--- config.mk ---
export PLATFORM = ihp-sg13g2
export DESIGN_NAME = core_l1_bridge
export DESIGN_NICKNAME = d
export VERILOG_FILES = /design/src/rtl/core_l1_bridge.sv
export SDC_FILE = /design/constraint.sdc
export NUM_CORES = 1
export LEC_CHECK = 0
export BUFFER_PORTS_ARGS = -buffer_cell sg13g2_buf_2
export CAP_MARGIN = 20
export CORE_MARGIN = 18
export CORE_UTILIZATION = 51
export CTS_CLUSTER_DIAMETER = 50
export DETAILED_ROUTE_END_ITERATION = 12
export GPL_TIMING_DRIVEN = 1
export PLACE_DENSITY = 0.87
export SYNTH_ARGS = -nofsm -noshare
export SYNTH_HDL_FRONTEND = slang
export SYNTH_SLANG_ARGS = --single-unit
--- constraint.sdc ---
create_clock -name clk -period 1.9 [get_ports clk]
set_clock_uncertainty 0.05 [all_clocks]
set_input_delay 0.475 -clock clk [delete_from_list [all_inputs] [get_ports clk]]
set_output_delay 0.475 -clock clk [all_outputs]
set_load 0.005 [all_outputs]
--- src/rtl/core_l1_bridge.sv ---
// Bridge from the core's single IO bus to the split L1I/L1D request ports.
// Decodes instruction/data space, and merges partial stores by read-modify-write.
module core_l1_bridge #(
   parameter logic [31:0] END_INST = 32'h11FD8
) (
   input  logic        clk,
   input  logic        rst,
   input  logic [31:0] rw_address,
   input  logic        read_request,
   input  logic        write_request,
   input  logic [31:0] write_data,
   input  logic [3:0]  write_strobe,
   output logic [31:0] read_data,
   output logic        read_response,
   output logic        write_response,
   output logic [31:0] addr_L1,
   output logic        read_C_L1I,
   output logic        read_C_L1D,
   output logic        write_C_L1D,
   output logic [31:0] write_data_C_L1,
   input  logic [31:0] read_data_L1I_C,
   input  logic [31:0] read_data_L1D_C,
   input  logic        ready_L1I_C,
   input  logic        ready_L1D_C,
   output logic        inst_store_err
);

   typedef enum logic [2:0] {IDLE, RD_I, RD_D, RMW_RD, WR, RESP} state_t;

   state_t      state_reg, state_next;
   logic [31:0] addr_reg, addr_next;
   logic [31:0] wdata_reg, wdata_next;
   logic [31:0] rdata_reg, rdata_next;
   logic [3:0]  strobe_reg, strobe_next;
   logic        resp_rd_reg, resp_rd_next;
   logic        err_reg, err_next;
   logic [31:0] merged_word;

   // Lanes enabled by the latched strobe come from the store, the rest from the cache word.
   genvar gi;
   generate
      for (gi = 0; gi < 4; gi++) begin : g_lane
         assign merged_word[8*gi +: 8] = strobe_reg[gi] ? wdata_reg[8*gi +: 8]
                                                        : read_data_L1D_C[8*gi +: 8];
      end
   endgenerate

   always_ff @(posedge clk) begin
      if (rst) begin
         state_reg   <= IDLE;
         addr_reg    <= '0;
         wdata_reg   <= '0;
         rdata_reg   <= '0;
         strobe_reg  <= '0;
         resp_rd_reg <= 1'b0;
         err_reg     <= 1'b0;
      end else begin
         state_reg   <= state_next;
         addr_reg    <= addr_next;
         wdata_reg   <= wdata_next;
         rdata_reg   <= rdata_next;
         strobe_reg  <= strobe_next;
         resp_rd_reg <= resp_rd_next;
         err_reg     <= err_next;
      end
   end

   always_comb begin
      state_next     = state_reg;
      addr_next      = addr_reg;
      wdata_next     = wdata_reg;
      rdata_next     = rdata_reg;
      strobe_next    = strobe_reg;
      resp_rd_next   = resp_rd_reg;
      err_next       = err_reg;
      read_C_L1I     = 1'b0;
      read_C_L1D     = 1'b0;
      write_C_L1D    = 1'b0;
      read_response  = 1'b0;
      write_response = 1'b0;

      case (state_reg)
         IDLE: begin
            // A simultaneous read stays held by the core and is taken after this write.
            if (write_request) begin
               resp_rd_next = 1'b0;
               if (rw_address <= END_INST) begin
                  err_next   = 1'b1;
                  state_next = RESP;
               end else if (write_strobe == 4'b0000) begin
                  state_next = RESP;
               end else begin
                  addr_next   = rw_address & ~32'h3;
                  wdata_next  = write_data;
                  strobe_next = write_strobe;
                  state_next  = (write_strobe == 4'b1111) ? WR : RMW_RD;
               end
            end else if (read_request) begin
               resp_rd_next = 1'b1;
               addr_next    = rw_address & ~32'h3;
               state_next   = (rw_address <= END_INST) ? RD_I : RD_D;
            end
         end
         RD_I: begin
            read_C_L1I = 1'b1;
            if (ready_L1I_C) begin
               rdata_next = read_data_L1I_C;
               state_next = RESP;
            end
         end
         RD_D: begin
            read_C_L1D = 1'b1;
            if (ready_L1D_C) begin
               rdata_next = read_data_L1D_C;
               state_next = RESP;
            end
         end
         RMW_RD: begin
            read_C_L1D = 1'b1;
            if (ready_L1D_C) begin
               wdata_next = merged_word;
               state_next = WR;
            end
         end
         WR: begin
            write_C_L1D = 1'b1;
            if (ready_L1D_C) state_next = RESP;
         end
         RESP: begin
            read_response  = resp_rd_reg;
            write_response = !resp_rd_reg;
            state_next     = IDLE;
         end
         default: state_next = IDLE;
      endcase
   end

   assign addr_L1         = addr_reg;
   assign write_data_C_L1 = wdata_reg;
   assign read_data       = rdata_reg;
   assign inst_store_err  = err_reg;

endmodule

======== Word-level counts from Yosys, hierarchy flattened ========
Cells that the tools add are included.
storage, ports and cells
  bits in registers ....................... 105
  input bits .............................. 138
  logic and storage cells ................. 84
operators by class
  $lt $le $gt $ge ......................... 1
  equality and inequality tests ........... 20
  mux-type cells .......................... 33
  bitwise logic cells ..................... 2
  reductions and logical operators ........ 18
operators with widths
  operator                number
  $mux W32                10
  $pmux W32 S2            2
  $le A32 B17 Y1 const B  1
  $mux W8                 4
  $mux W3                 8
  $ne A2 B2 Y1 const B    12
  $reduce_and A6 Y1       4
  $pmux W3 S4             1
  $reduce_and A4 Y1       3
  $mux W1                 7
  $eq A3 B2 Y1 const B    2
  $eq A3 B3 Y1 const B    2
  $reduce_and A3 Y1       2
  $reduce_bool A2 Y1      3
  $eq A4 B4 Y1 const B    1
  $logic_not A4 Y1        1
  $reduce_or A2 Y1        2
  $eq A3 B1 Y1 const B    1
  $logic_not A3 Y1        1
  $ne A3 B3 Y1 const B    1
  $mux W2                 1
  $ne A2 B1 Y1 const B    1
  $not A1 Y1              2
  $reduce_and A2 Y1       1
  $logic_not A1 Y1        1

======== Depth between registers and ports, before layout ========
Gate-level depths: netlist (run 1).
  depth in word-level cells ............... 6
  mapped depth ............................ 9
  depth with buffers taken out ............ 5

======== Worst setup path before layout (run 1) ========
Ideal clock, no wire load.
  path type ............................... input -> register
  from .................................... input rw_address[24]
  to ...................................... register wdata_reg[15], in the netlist write_data_C_L1[15]
  data arrival time ....................... 1420 ps
  data required time ...................... 1712 ps
  path slack .............................. 292 ps
  cell stages on the path ................. 8
  cells stage by stage .................... nor4_1 and4_1 and3_1 buf_2 o21ai_1 buf_2 buf_4 a221oi_1
between the ends
  cells in the longest elaborated chain, start to end .. 3
ends and longest elaborated chain
  what                         RTL line  text
  start: declaration           8         input logic [31:0] rw_address,
  $le A32 B17 Y1               87        if (rw_address <= END_INST) begin
  $ne A2 B2 Y1 (no line)       --
  $reduce_and A6 Y1 (no line)  --
  end signal: assignment       60        wdata_reg <= wdata_next;
  end: declaration             32        logic [31:0] wdata_reg, wdata_next;
Every way passes these cells.
A chain may end at the register's enable or synchronous reset.

======== Worst setup path in the final report (run 1) ========
  from .................................... register state_reg[0]
  to ...................................... register wdata_reg[4], in the netlist write_data_C_L1[4]
between the ends
  cells in the longest elaborated chain, start to end .. 3
  elaborated cells between the ends (all ways) .. 10
  those cells by class .................... eq/ne (6); mux (1); reduce/logical (3)
ends and longest elaborated chain
  what                                                                 RTL line  text
  start: declaration                                                   30        state_t state_reg, state_next;
  start signal: assignment                                             58        state_reg <= state_next;
  $eq A3 B2 Y1 / $logic_not A3 Y1 (equally long branches)              82        case (state_reg)
  $ne A2 B2 Y1 (no line) / $reduce_bool A2 Y1 (equally long branches)  --
  $reduce_and A6 Y1 (no line)                                          --
Several ways; a longest one is shown, not always the timed one.

==> results.toml, run 1 <==
[run_status]
status = "finished with violations"
violations = "fanout limit"

[grt]
grtUsageTotal_pct = 10.8
grt_overflow = 0
grt_first_pass_wirelength_um = 38300
grt_pass1_vias = 5525
antenna_found_initial = 0
grt_max_degree = 17

[placed_design]
placed_cells = 956
dp_hpwl_um = 22000
gp_congestion = 0.588
io_buffers = 237
pre_cts_ws_ns = 0.0135

[route]
routedLengthmetal2_um = 13000
drc = 0
wl_metal4_um = 785
num_vias = 5309
ant_nets = 0
route.metal3.wl_um = 12200
vias_per_cell = 5.41
drt_iter0_drc = 300
drt-pass1-iter-count = 4
wl_per_cell_um = 26.5
routed_wl_um = 26000

[worst_setup_path]
arrival_ns = 1.67
crit_path_max_fanout = 8
r2r-end = "write_data_C_L1[4]"
crit_path_start_kind = "register"
required_ns = 1.99
reg2reg_depth = 7
worstReg2RegStart = "state_reg[0]"
crit_start = "state_reg[0]"
crit_path_end_kind = "register"
path_class = "register to register"
crit_end = "write_data_C_L1[4]"
r2r_slack_ns = 0.32

[layout]
n_antenna_cell = 0
fillers = 930
drive_gt1_share_pct = 27.8
nets = 1113
final_cells = 982
post-route-util_pct = 70.5
final_common_cell = "buf_2"
final_cell_mix = "244 x buf_2, 103 x dfrbpq_1, 103 x tiehi, 70 x nor2_1, 64 x buf_1"
syn2layout_area_growth_pct = 34.9

[sta]
period_share_pct = 83.2
fmax_mhz = 633
drv_fanout = 1
hold_viol = 0
setup_viol_count_final = 0
min_period_ns = 1.58
tightest_slew_ns = 0.309
slew_viol_final = 0
max-slew-margin-rel_pct = 87.7
rsz0062_at_grt = "false"
setup_ws_ns = 0.320
setup_tns_ns = 0

[power]
ir_worst_vdd_mv = 7.74
cellPowerDensity_nw_per_um2 = 599
p_leak_uw = 0.461
report.power.total_uw = 8380

[synthesis]
netlist_instances = 597
ys_warn_count = 1
ys_types = 33
syn_area_um2 = 10400
ys.flop_type = "dfrbpq_1"
synth-seq-cells = 103
avgSynthCellArea_um2 = 17.4
ys_seq_area_share_pct = 48.6

[clocking]
cts_buffers = 17
clk_latency_ns = 0.29
cts_resized = 0
cts.reportedPaths.clkPinSlew_ns = 0.03
cts_tree = "done"
cts_sinks = 103
h-tree-depth = 4
cts_setup_buffers = 0
clk_path_buf_depth = 2
cts_root_buf = "buf_8"
hold_buffers = 0

[floorplan]
die_w_um = 179
fp-row-count = 37
dieArea_um2 = 31900
ios = 240
die_h_um = 179
initial_core_util_pct = 52.2
tap_cells = 0
core_area_um2 = 19900

[worst_hold_path]
worstHoldPathType = "register to register"
hold_depth = 2

[run]
maxCapViolations = 0
## kinds of logic (layout without fill, tap and decap cells)
logic type | Yosys count | count (layout) | synth area share [%]
AND/OR/NAND/NOR | 249 | 249 | 22.5
AO/OA/AOI/OAI | 89 | 89 | 9.70
other | 2 | 105 | 0.140
flip-flops | 103 | 103 | 48.6
multiplexers | 62 | 62 | 10.8
buffers and inverters | 92 | 374 | 8.22
## report_power, final
group	switching, uW	internal, uW
clock network	628	1270
logic	1180	1240
registers	230	3820
## through the flow
step | cell area (um2) | hold slack, ns
2_1_floorplan | 11100 | 0.219
3_3_place_gp | 13200 | 0.222
3_5_place_dp | 13200 | 0.225
4_1_cts | 14000 | 0.233
5_1_grt | 14000 | 0.243
6_report | 14000 | 0.230
## worst min-delay path by stage
stage	end	from	slack (ns)
after floorplan	inst_store_err	inst_store_err	0.22
final	inst_store_err	inst_store_err	0.23
after global routing	inst_store_err	inst_store_err	0.24
after detailed placement	inst_store_err	inst_store_err	0.23
after CTS	inst_store_err	inst_store_err	0.23
after global placement	inst_store_err	inst_store_err	0.22
## synth_stat cells (all sizes together), types with 5 or more instances
cell / n / area, um2
nor3: 47 / 463
o21ai: 41 / 372
nand2: 5 / 36.3
buf: 56 / 657
inv: 36 / 196
and2: 5 / 45.4
nor2b: 63 / 575
nor2: 71 / 519
mux2: 62 / 1120
or3: 32 / 406
nand3: 6 / 54.4
nor4: 5 / 54.4
dfrbpq: 103 / 5050
a21oi: 12 / 114
a221oi: 35 / 508
## worst max-delay path: stages, from the launching register on
cell and delay, ns:
dfrbpq_1 0.25, nor3_2 0.13, nand3_1 0.27, a21oi_2 0.15, buf_1 0.17, nor3_2 0.07
buf_2 0.14, a221oi_1 0.19
## per-layer routing
metal	up-vias	part of all wire [%]	track usage [%]
Metal3	123	47	17.7
Metal2	2375	50	26.2
Metal5	-	0	0
Metal1	2811	-	-
Metal4	0	3.0	0.0712
## cell type report
type | count | area [um2] | area share, %
Sequential cell | 103 | 5050 | 36.0
Multi-Input combinational cell | 400 | 4460 | 31.9
Timing Repair Buffer | 312 | 2740 | 19.5
Tie cell | 105 | 762 | 5.44
Clock buffer | 17 | 749 | 5.35
Inverter | 36 | 196 | 1.40
Clock inverter | 9 | 49.0 | 0.350
(Power assumes the default switching activity.)
==> inputs of run 2 (changes only) <==
ABC_AREA = 1   (was unset)
clock period = 1.6 ns   (was 1.9 ns; I/O delays follow)
==> results.toml, run 2 <==
[run_status]
status = "finished with violations"
violations = "fanout limit"

[synthesis]
synth_top_area_cell = "dfrbpq_1"
synth-seq-cells = 103
ys.flop_type = "dfrbpq_1"
synth.area.mux_share_pct = 0
synth-simple-area-share_pct = 27.2
netlist_instances = 715
synth_comb_area_leader = "simple AND/OR/NAND/NOR gates"
avgSynthCellArea_um2 = 14.7
ys_types = 29
synth.most_common_cell = "dfrbpq_1"
synth_area_leaders = "dfrbpq_1 48%, o21ai_1 7.8%, nor2b_1 7.3%"
ys_seq_area_share_pct = 48.1
ys_warn_count = 1
synth_xor_area_share_pct = 0
yosys-top-cells-count = "103 x dfrbpq_1, 90 x o21ai_1, 84 x nor2b_1"
syn_area_um2 = 10500
synth_top_area_share_pct = 48.1
synth-compound-area-share_pct = 15.4

[placed_design]
gp_congestion = 0.585
dp_hpwl_um = 23600
dpl_cell_area_um2 = 13800
io_buffers = 237

[clocking]
cts_sinks = 103
cts_tree = "done"
clk_latency_ns = 0.29
hold_buffers = 0
cts.reportedPaths.clkPinSlew_ns = 0.03
h-tree-depth = 4
clk_path_buf_depth = 2
cts_root_buf = "buf_8"
cts_buffers = 17

[worst_setup_path]
crit_chain = "inv_1 > nor2_1 > nand2_2 > buf_2 > buf_2 > buf_2 > buf_1 > nor2_1 > a21oi_1 > nand4_1 > nor2b_1"
arrival_ns = 1.64
path_class = "register to register"
slowest_delay_ns = 0.21
crit_family = "buffers and inverters"
slowest_stage = "dfrbpq_1"
crit_path_end_kind = "register"
worst-path-buf-inv = 5
crit_path_start_kind = "register"
path_common_cell = "buf_2"
required_ns = 1.73
crit_path_max_fanout = 8

[route]
routed_wl_um = 28100
drt-pass1-iter-count = 4
vias_per_cell = 5.30
drc = 0
wl_per_cell_um = 24.4
ant_nets = 0
num_vias = 6109
drt_iter0_drc = 367

[sta]
fmax_mhz = 661
hold_viol = 0
period_share_pct = 94.5
tightest_slew_ns = 0.239
max-slew-margin-rel_pct = 90.5
drv_fanout = 1
slew_viol_final = 0
setup_tns_ns = 0
setup_viol_count_final = 0
min_period_ns = 1.51

[grt]
grt_max_degree = 17
antenna_found_initial = 0
grt_first_pass_wirelength_um = 41700
grt_overflow = 0
grt_pass1_vias = 6102
grtUsageTotal_pct = 11.6

[layout]
n_antenna_cell = 0
final_cell_mix = "260 x buf_2, 103 x dfrbpq_1, 103 x tiehi, 90 x o21ai_1, 90 x buf_1"
nets = 1284
drive_gt1_share_pct = 29.5
final_common_cell = "buf_2"
syn2layout_area_growth_pct = 39.6
fin_area_um2 = 14700

[power]
cellPowerDensity_nw_per_um2 = 727
p_leak_uw = 0.436
ir_worst_vdd_mv = 13.2

[floorplan]
ios = 240
dieArea_um2 = 32200
die_w_um = 179
core_area_um2 = 20000
die_h_um = 179
initial_core_util_pct = 52.5
fp-row-count = 37
tap_cells = 0

[run]
maxCapViolations = 0

[worst_hold_path]
worstHoldPathType = "primary input to register"
run 2: cell types whose count changed after synthesis, moves of 34 or more:
cell and change:
nor3_1 -34, nor2_1 -43, o21ai_1 +49, mux2_1 -62
nand2_1 +75, a21oi_1 +71
run 2: metal layers:
layer | GRT usage (%) | vias up | wire, um
Metal5 | 0 | - | 19
Metal2 | 30.6 | 2706 | 15500
Metal1 | - | 3193 | -
Metal4 | 0.379 | 2 | 1410
Metal3 | 17.0 | 208 | 11200
run 2: logic make-up after synthesis:
kind of cell           Yosys count
flip-flops                     103
AND/OR/NAND/NOR                315
buffers and inverters          119
AO/OA/AOI/OAI                  176
other                            2
run 2: repair_timing:
item	4_1_cts	5_1_grt
setup buffers	0	3
endpoints found under the setup margin	0	27
resized for setup	0	3
run 2: report_power, final:
| group | switching [uW] | internal, uW |
|---|---|---|
| clock network | 794 | 1510 |
| logic | 1820 | 1570 |
| registers | 294 | 4660 |
| total | 2910 | 7750 |
run 2: cell type report:
cell class | count | area [um2]
fillers | 940 | 5350
flip-flops and latches | 103 | 5050
multi-input cells | 491 | 4470
repair buffers | 362 | 3210
tie cells | 105 | 762
clock buffers | 17 | 749
inverters | 66 | 368
clock inverters | 9 | 49.0
run 2: metrics by stage:
step	std cells	utilization (%)	power, uW	hold slack [ns]	setup WS (ns)
floorplan	818	-	7040	0.225	0.107
global placement	1124	69.0	8190	0.233	-0.124
detailed placement	1124	69.0	8320	0.239	-0.193
CTS	1150	73.0	10700	0.202	0.0139
global route	1153	73.3	11200	0.196	-0.00991
finish	1153	73.3	10700	0.222	0.0873
run 2: final timing paths:
check / startpoint / to / slack (ns) / cells past startpoint
max: state_reg[1] / write_data_C_L1[7] / 0.09 / 11
min: rst / inst_store_err / 0.22 / 2
max reg2reg: state_reg[1] / write_data_C_L1[7] / 0.09 / 11
min reg2reg: strobe_reg[3] / strobe_reg[3] / 0.25 / 2
==> inputs of run 3 (changes only) <==
CORE_UTILIZATION = 45   (was 51)
PLACE_DENSITY = 0.79   (was 0.87)
==> results.toml, run 3 (same netlist as run 2, synthesis figures left out) <==
[sta]
tightest_slew_ns = 0.371
min_period_ns = 1.47
hold_viol = 0
fmax_mhz = 681
holdWs_ns = 0.217
drv_fanout = 1
max-slew-margin-rel_pct = 85.2
slew_viol_final = 0
setup_tns_ns = 0
setup_viol_count_final = 0
rsz0062_at_grt = "false"
period_share_pct = 91.8

[grt]
grt_overflow = 0
grt_max_degree = 17
antenna_found_initial = 0
grtUsageTotal_pct = 10.3
grt_first_pass_wirelength_um = 41000
grt_pass1_vias = 5938

[worst_setup_path]
crit_family = "simple AND/OR/NAND/NOR gates"
slowest_delay_ns = 0.18
crit_chain = "buf_1 > nor2_1 > nand2_2 > nor2_2 > inv_1 > o21ai_1 > buf_8 > nand3_1 > buf_4 > nand2_1 > nand2_1 > nor2b_1"
path_class = "register to register"
required_ns = 1.72
arrival_ns = 1.59
path_common_cell = "nand2_1"
r2r_slack_ns = 0.13
worst-path-buf-inv = 4
slowest_stage = "buf_8"
crit_path_start_kind = "register"
crit_path_end_kind = "register"
crit_path_max_fanout = 8

[layout]
post-route-util_pct = 64.4
syn2layout_area_growth_pct = 41.2
final_common_cell = "buf_2"
drive_gt1_share_pct = 29.3
nets = 1290
fillers = 1261
final_cell_mix = "255 x buf_2, 103 x dfrbpq_1, 103 x tiehi, 96 x buf_1, 90 x o21ai_1"
fin_area_um2 = 14800
n_antenna_cell = 0

[run]
maxCapViolations = 0

[floorplan]
die_w_um = 189
fp-row-count = 40
die_h_um = 189
ios = 240
tap_cells = 0
core_area_um2 = 23000
initial_core_util_pct = 45.6
dieArea_um2 = 35600

[route]
ant_nets = 0
vias_per_cell = 5.11
drt-pass1-iter-count = 4
num_vias = 5917
routed_wl_um = 27900
wl_per_cell_um = 24.1
drc = 0
drt_iter0_drc = 294

[clocking]
cts_sinks = 103
h-tree-depth = 4
cts_root_buf = "buf_8"
cts.reportedPaths.clkPinSlew_ns = 0.03
cts_buffers = 17
clk_latency_ns = 0.30
clk_path_buf_depth = 2
cts_tree = "done"

[placed_design]
io_buffers = 237
gp_congestion = 0.577
dp_hpwl_um = 23700
dpl_cell_area_um2 = 14000

[power]
swShare_pct = 26.9
report.power.total_uw = 10800
power.internal_uw = 7890
cellPowerDensity_nw_per_um2 = 729
ir_worst_vdd_mv = 9.15
combPwrFrac_pct = 32.8
pwr-share-clk_pct = 21.3
p_seq_share_pct = 45.9
p_leak_uw = 0.600
switching_power_uw = 2910

[run_status]
violations = "fanout limit"
status = "finished with violations"

[worst_hold_path]
worstHoldPathType = "primary input to register"
## run 3: cell types whose count changed in the layout (fill, tap and decap cells not counted)
cell / delta
buf_4: -5
buf_2: -5
buf_8: +10
nand2_1: -1
inv_1: +1
inv_2: -1
buf_1: +6
nand2_2: +1
## run 3: final cells by class
class                      count  area, um2  share of cell area [%]
clock inverter                 9       49.0                   0.331
multi-input combinational    491       4470                    30.2
tie                          105        762                    5.14
inverter                      66        367                    2.47
sequential                   103       5050                    34.1
timing repair buffer         368       3370                    22.8
clock buffer                  17        749                    5.06
## run 3: per-stage QoR
step / std cells / setup WS, ns
2_1_floorplan: 818 / 0.107
3_3_place_gp: 1124 / -0.0961
3_5_place_dp: 1126 / -0.138
4_1_cts: 1152 / 0.101
5_1_grt: 1159 / 0.00788
6_report: 1159 / 0.130
## run 3: worst paths after layout
check / startpoint / endpoint / depth (start not counted)
max: state_reg[1] / write_data_C_L1[21] / 12
min: rst / inst_store_err / 2
max reg2reg: state_reg[1] / write_data_C_L1[21] / 12
min reg2reg: inst_store_err / inst_store_err / 2
## run 3: power by group through the flow
stage | Clock (uW) | Combinational [uW] | Sequential, uW
6_report | 2300 | 3540 | 4950
4_1_cts | 2330 | 3530 | 4960
2_1_floorplan | 0 | 2090 | 4950
5_1_grt | 2430 | 3930 | 5020
3_3_place_gp | 0 | 3420 | 4960
3_5_place_dp | 0 | 3500 | 4990
## run 3: what timing repair did
action	in CTS	in global routing
setup buffers	0	7
resized for setup	0	1
hold buffers	0	0
endpoints found under the setup margin	0	18
## run 3: routing by layer
| layer | up-vias | routed length, um | global-route usage [%] |
|---|---|---|---|
| Metal4 | 0 | 905 | 0 |
| Metal3 | 142 | 11500 | 15.4 |
| Metal2 | 2574 | 15500 | 27.2 |
| Metal1 | 3201 | - | - |
| Metal5 | - | 0 | 0 |
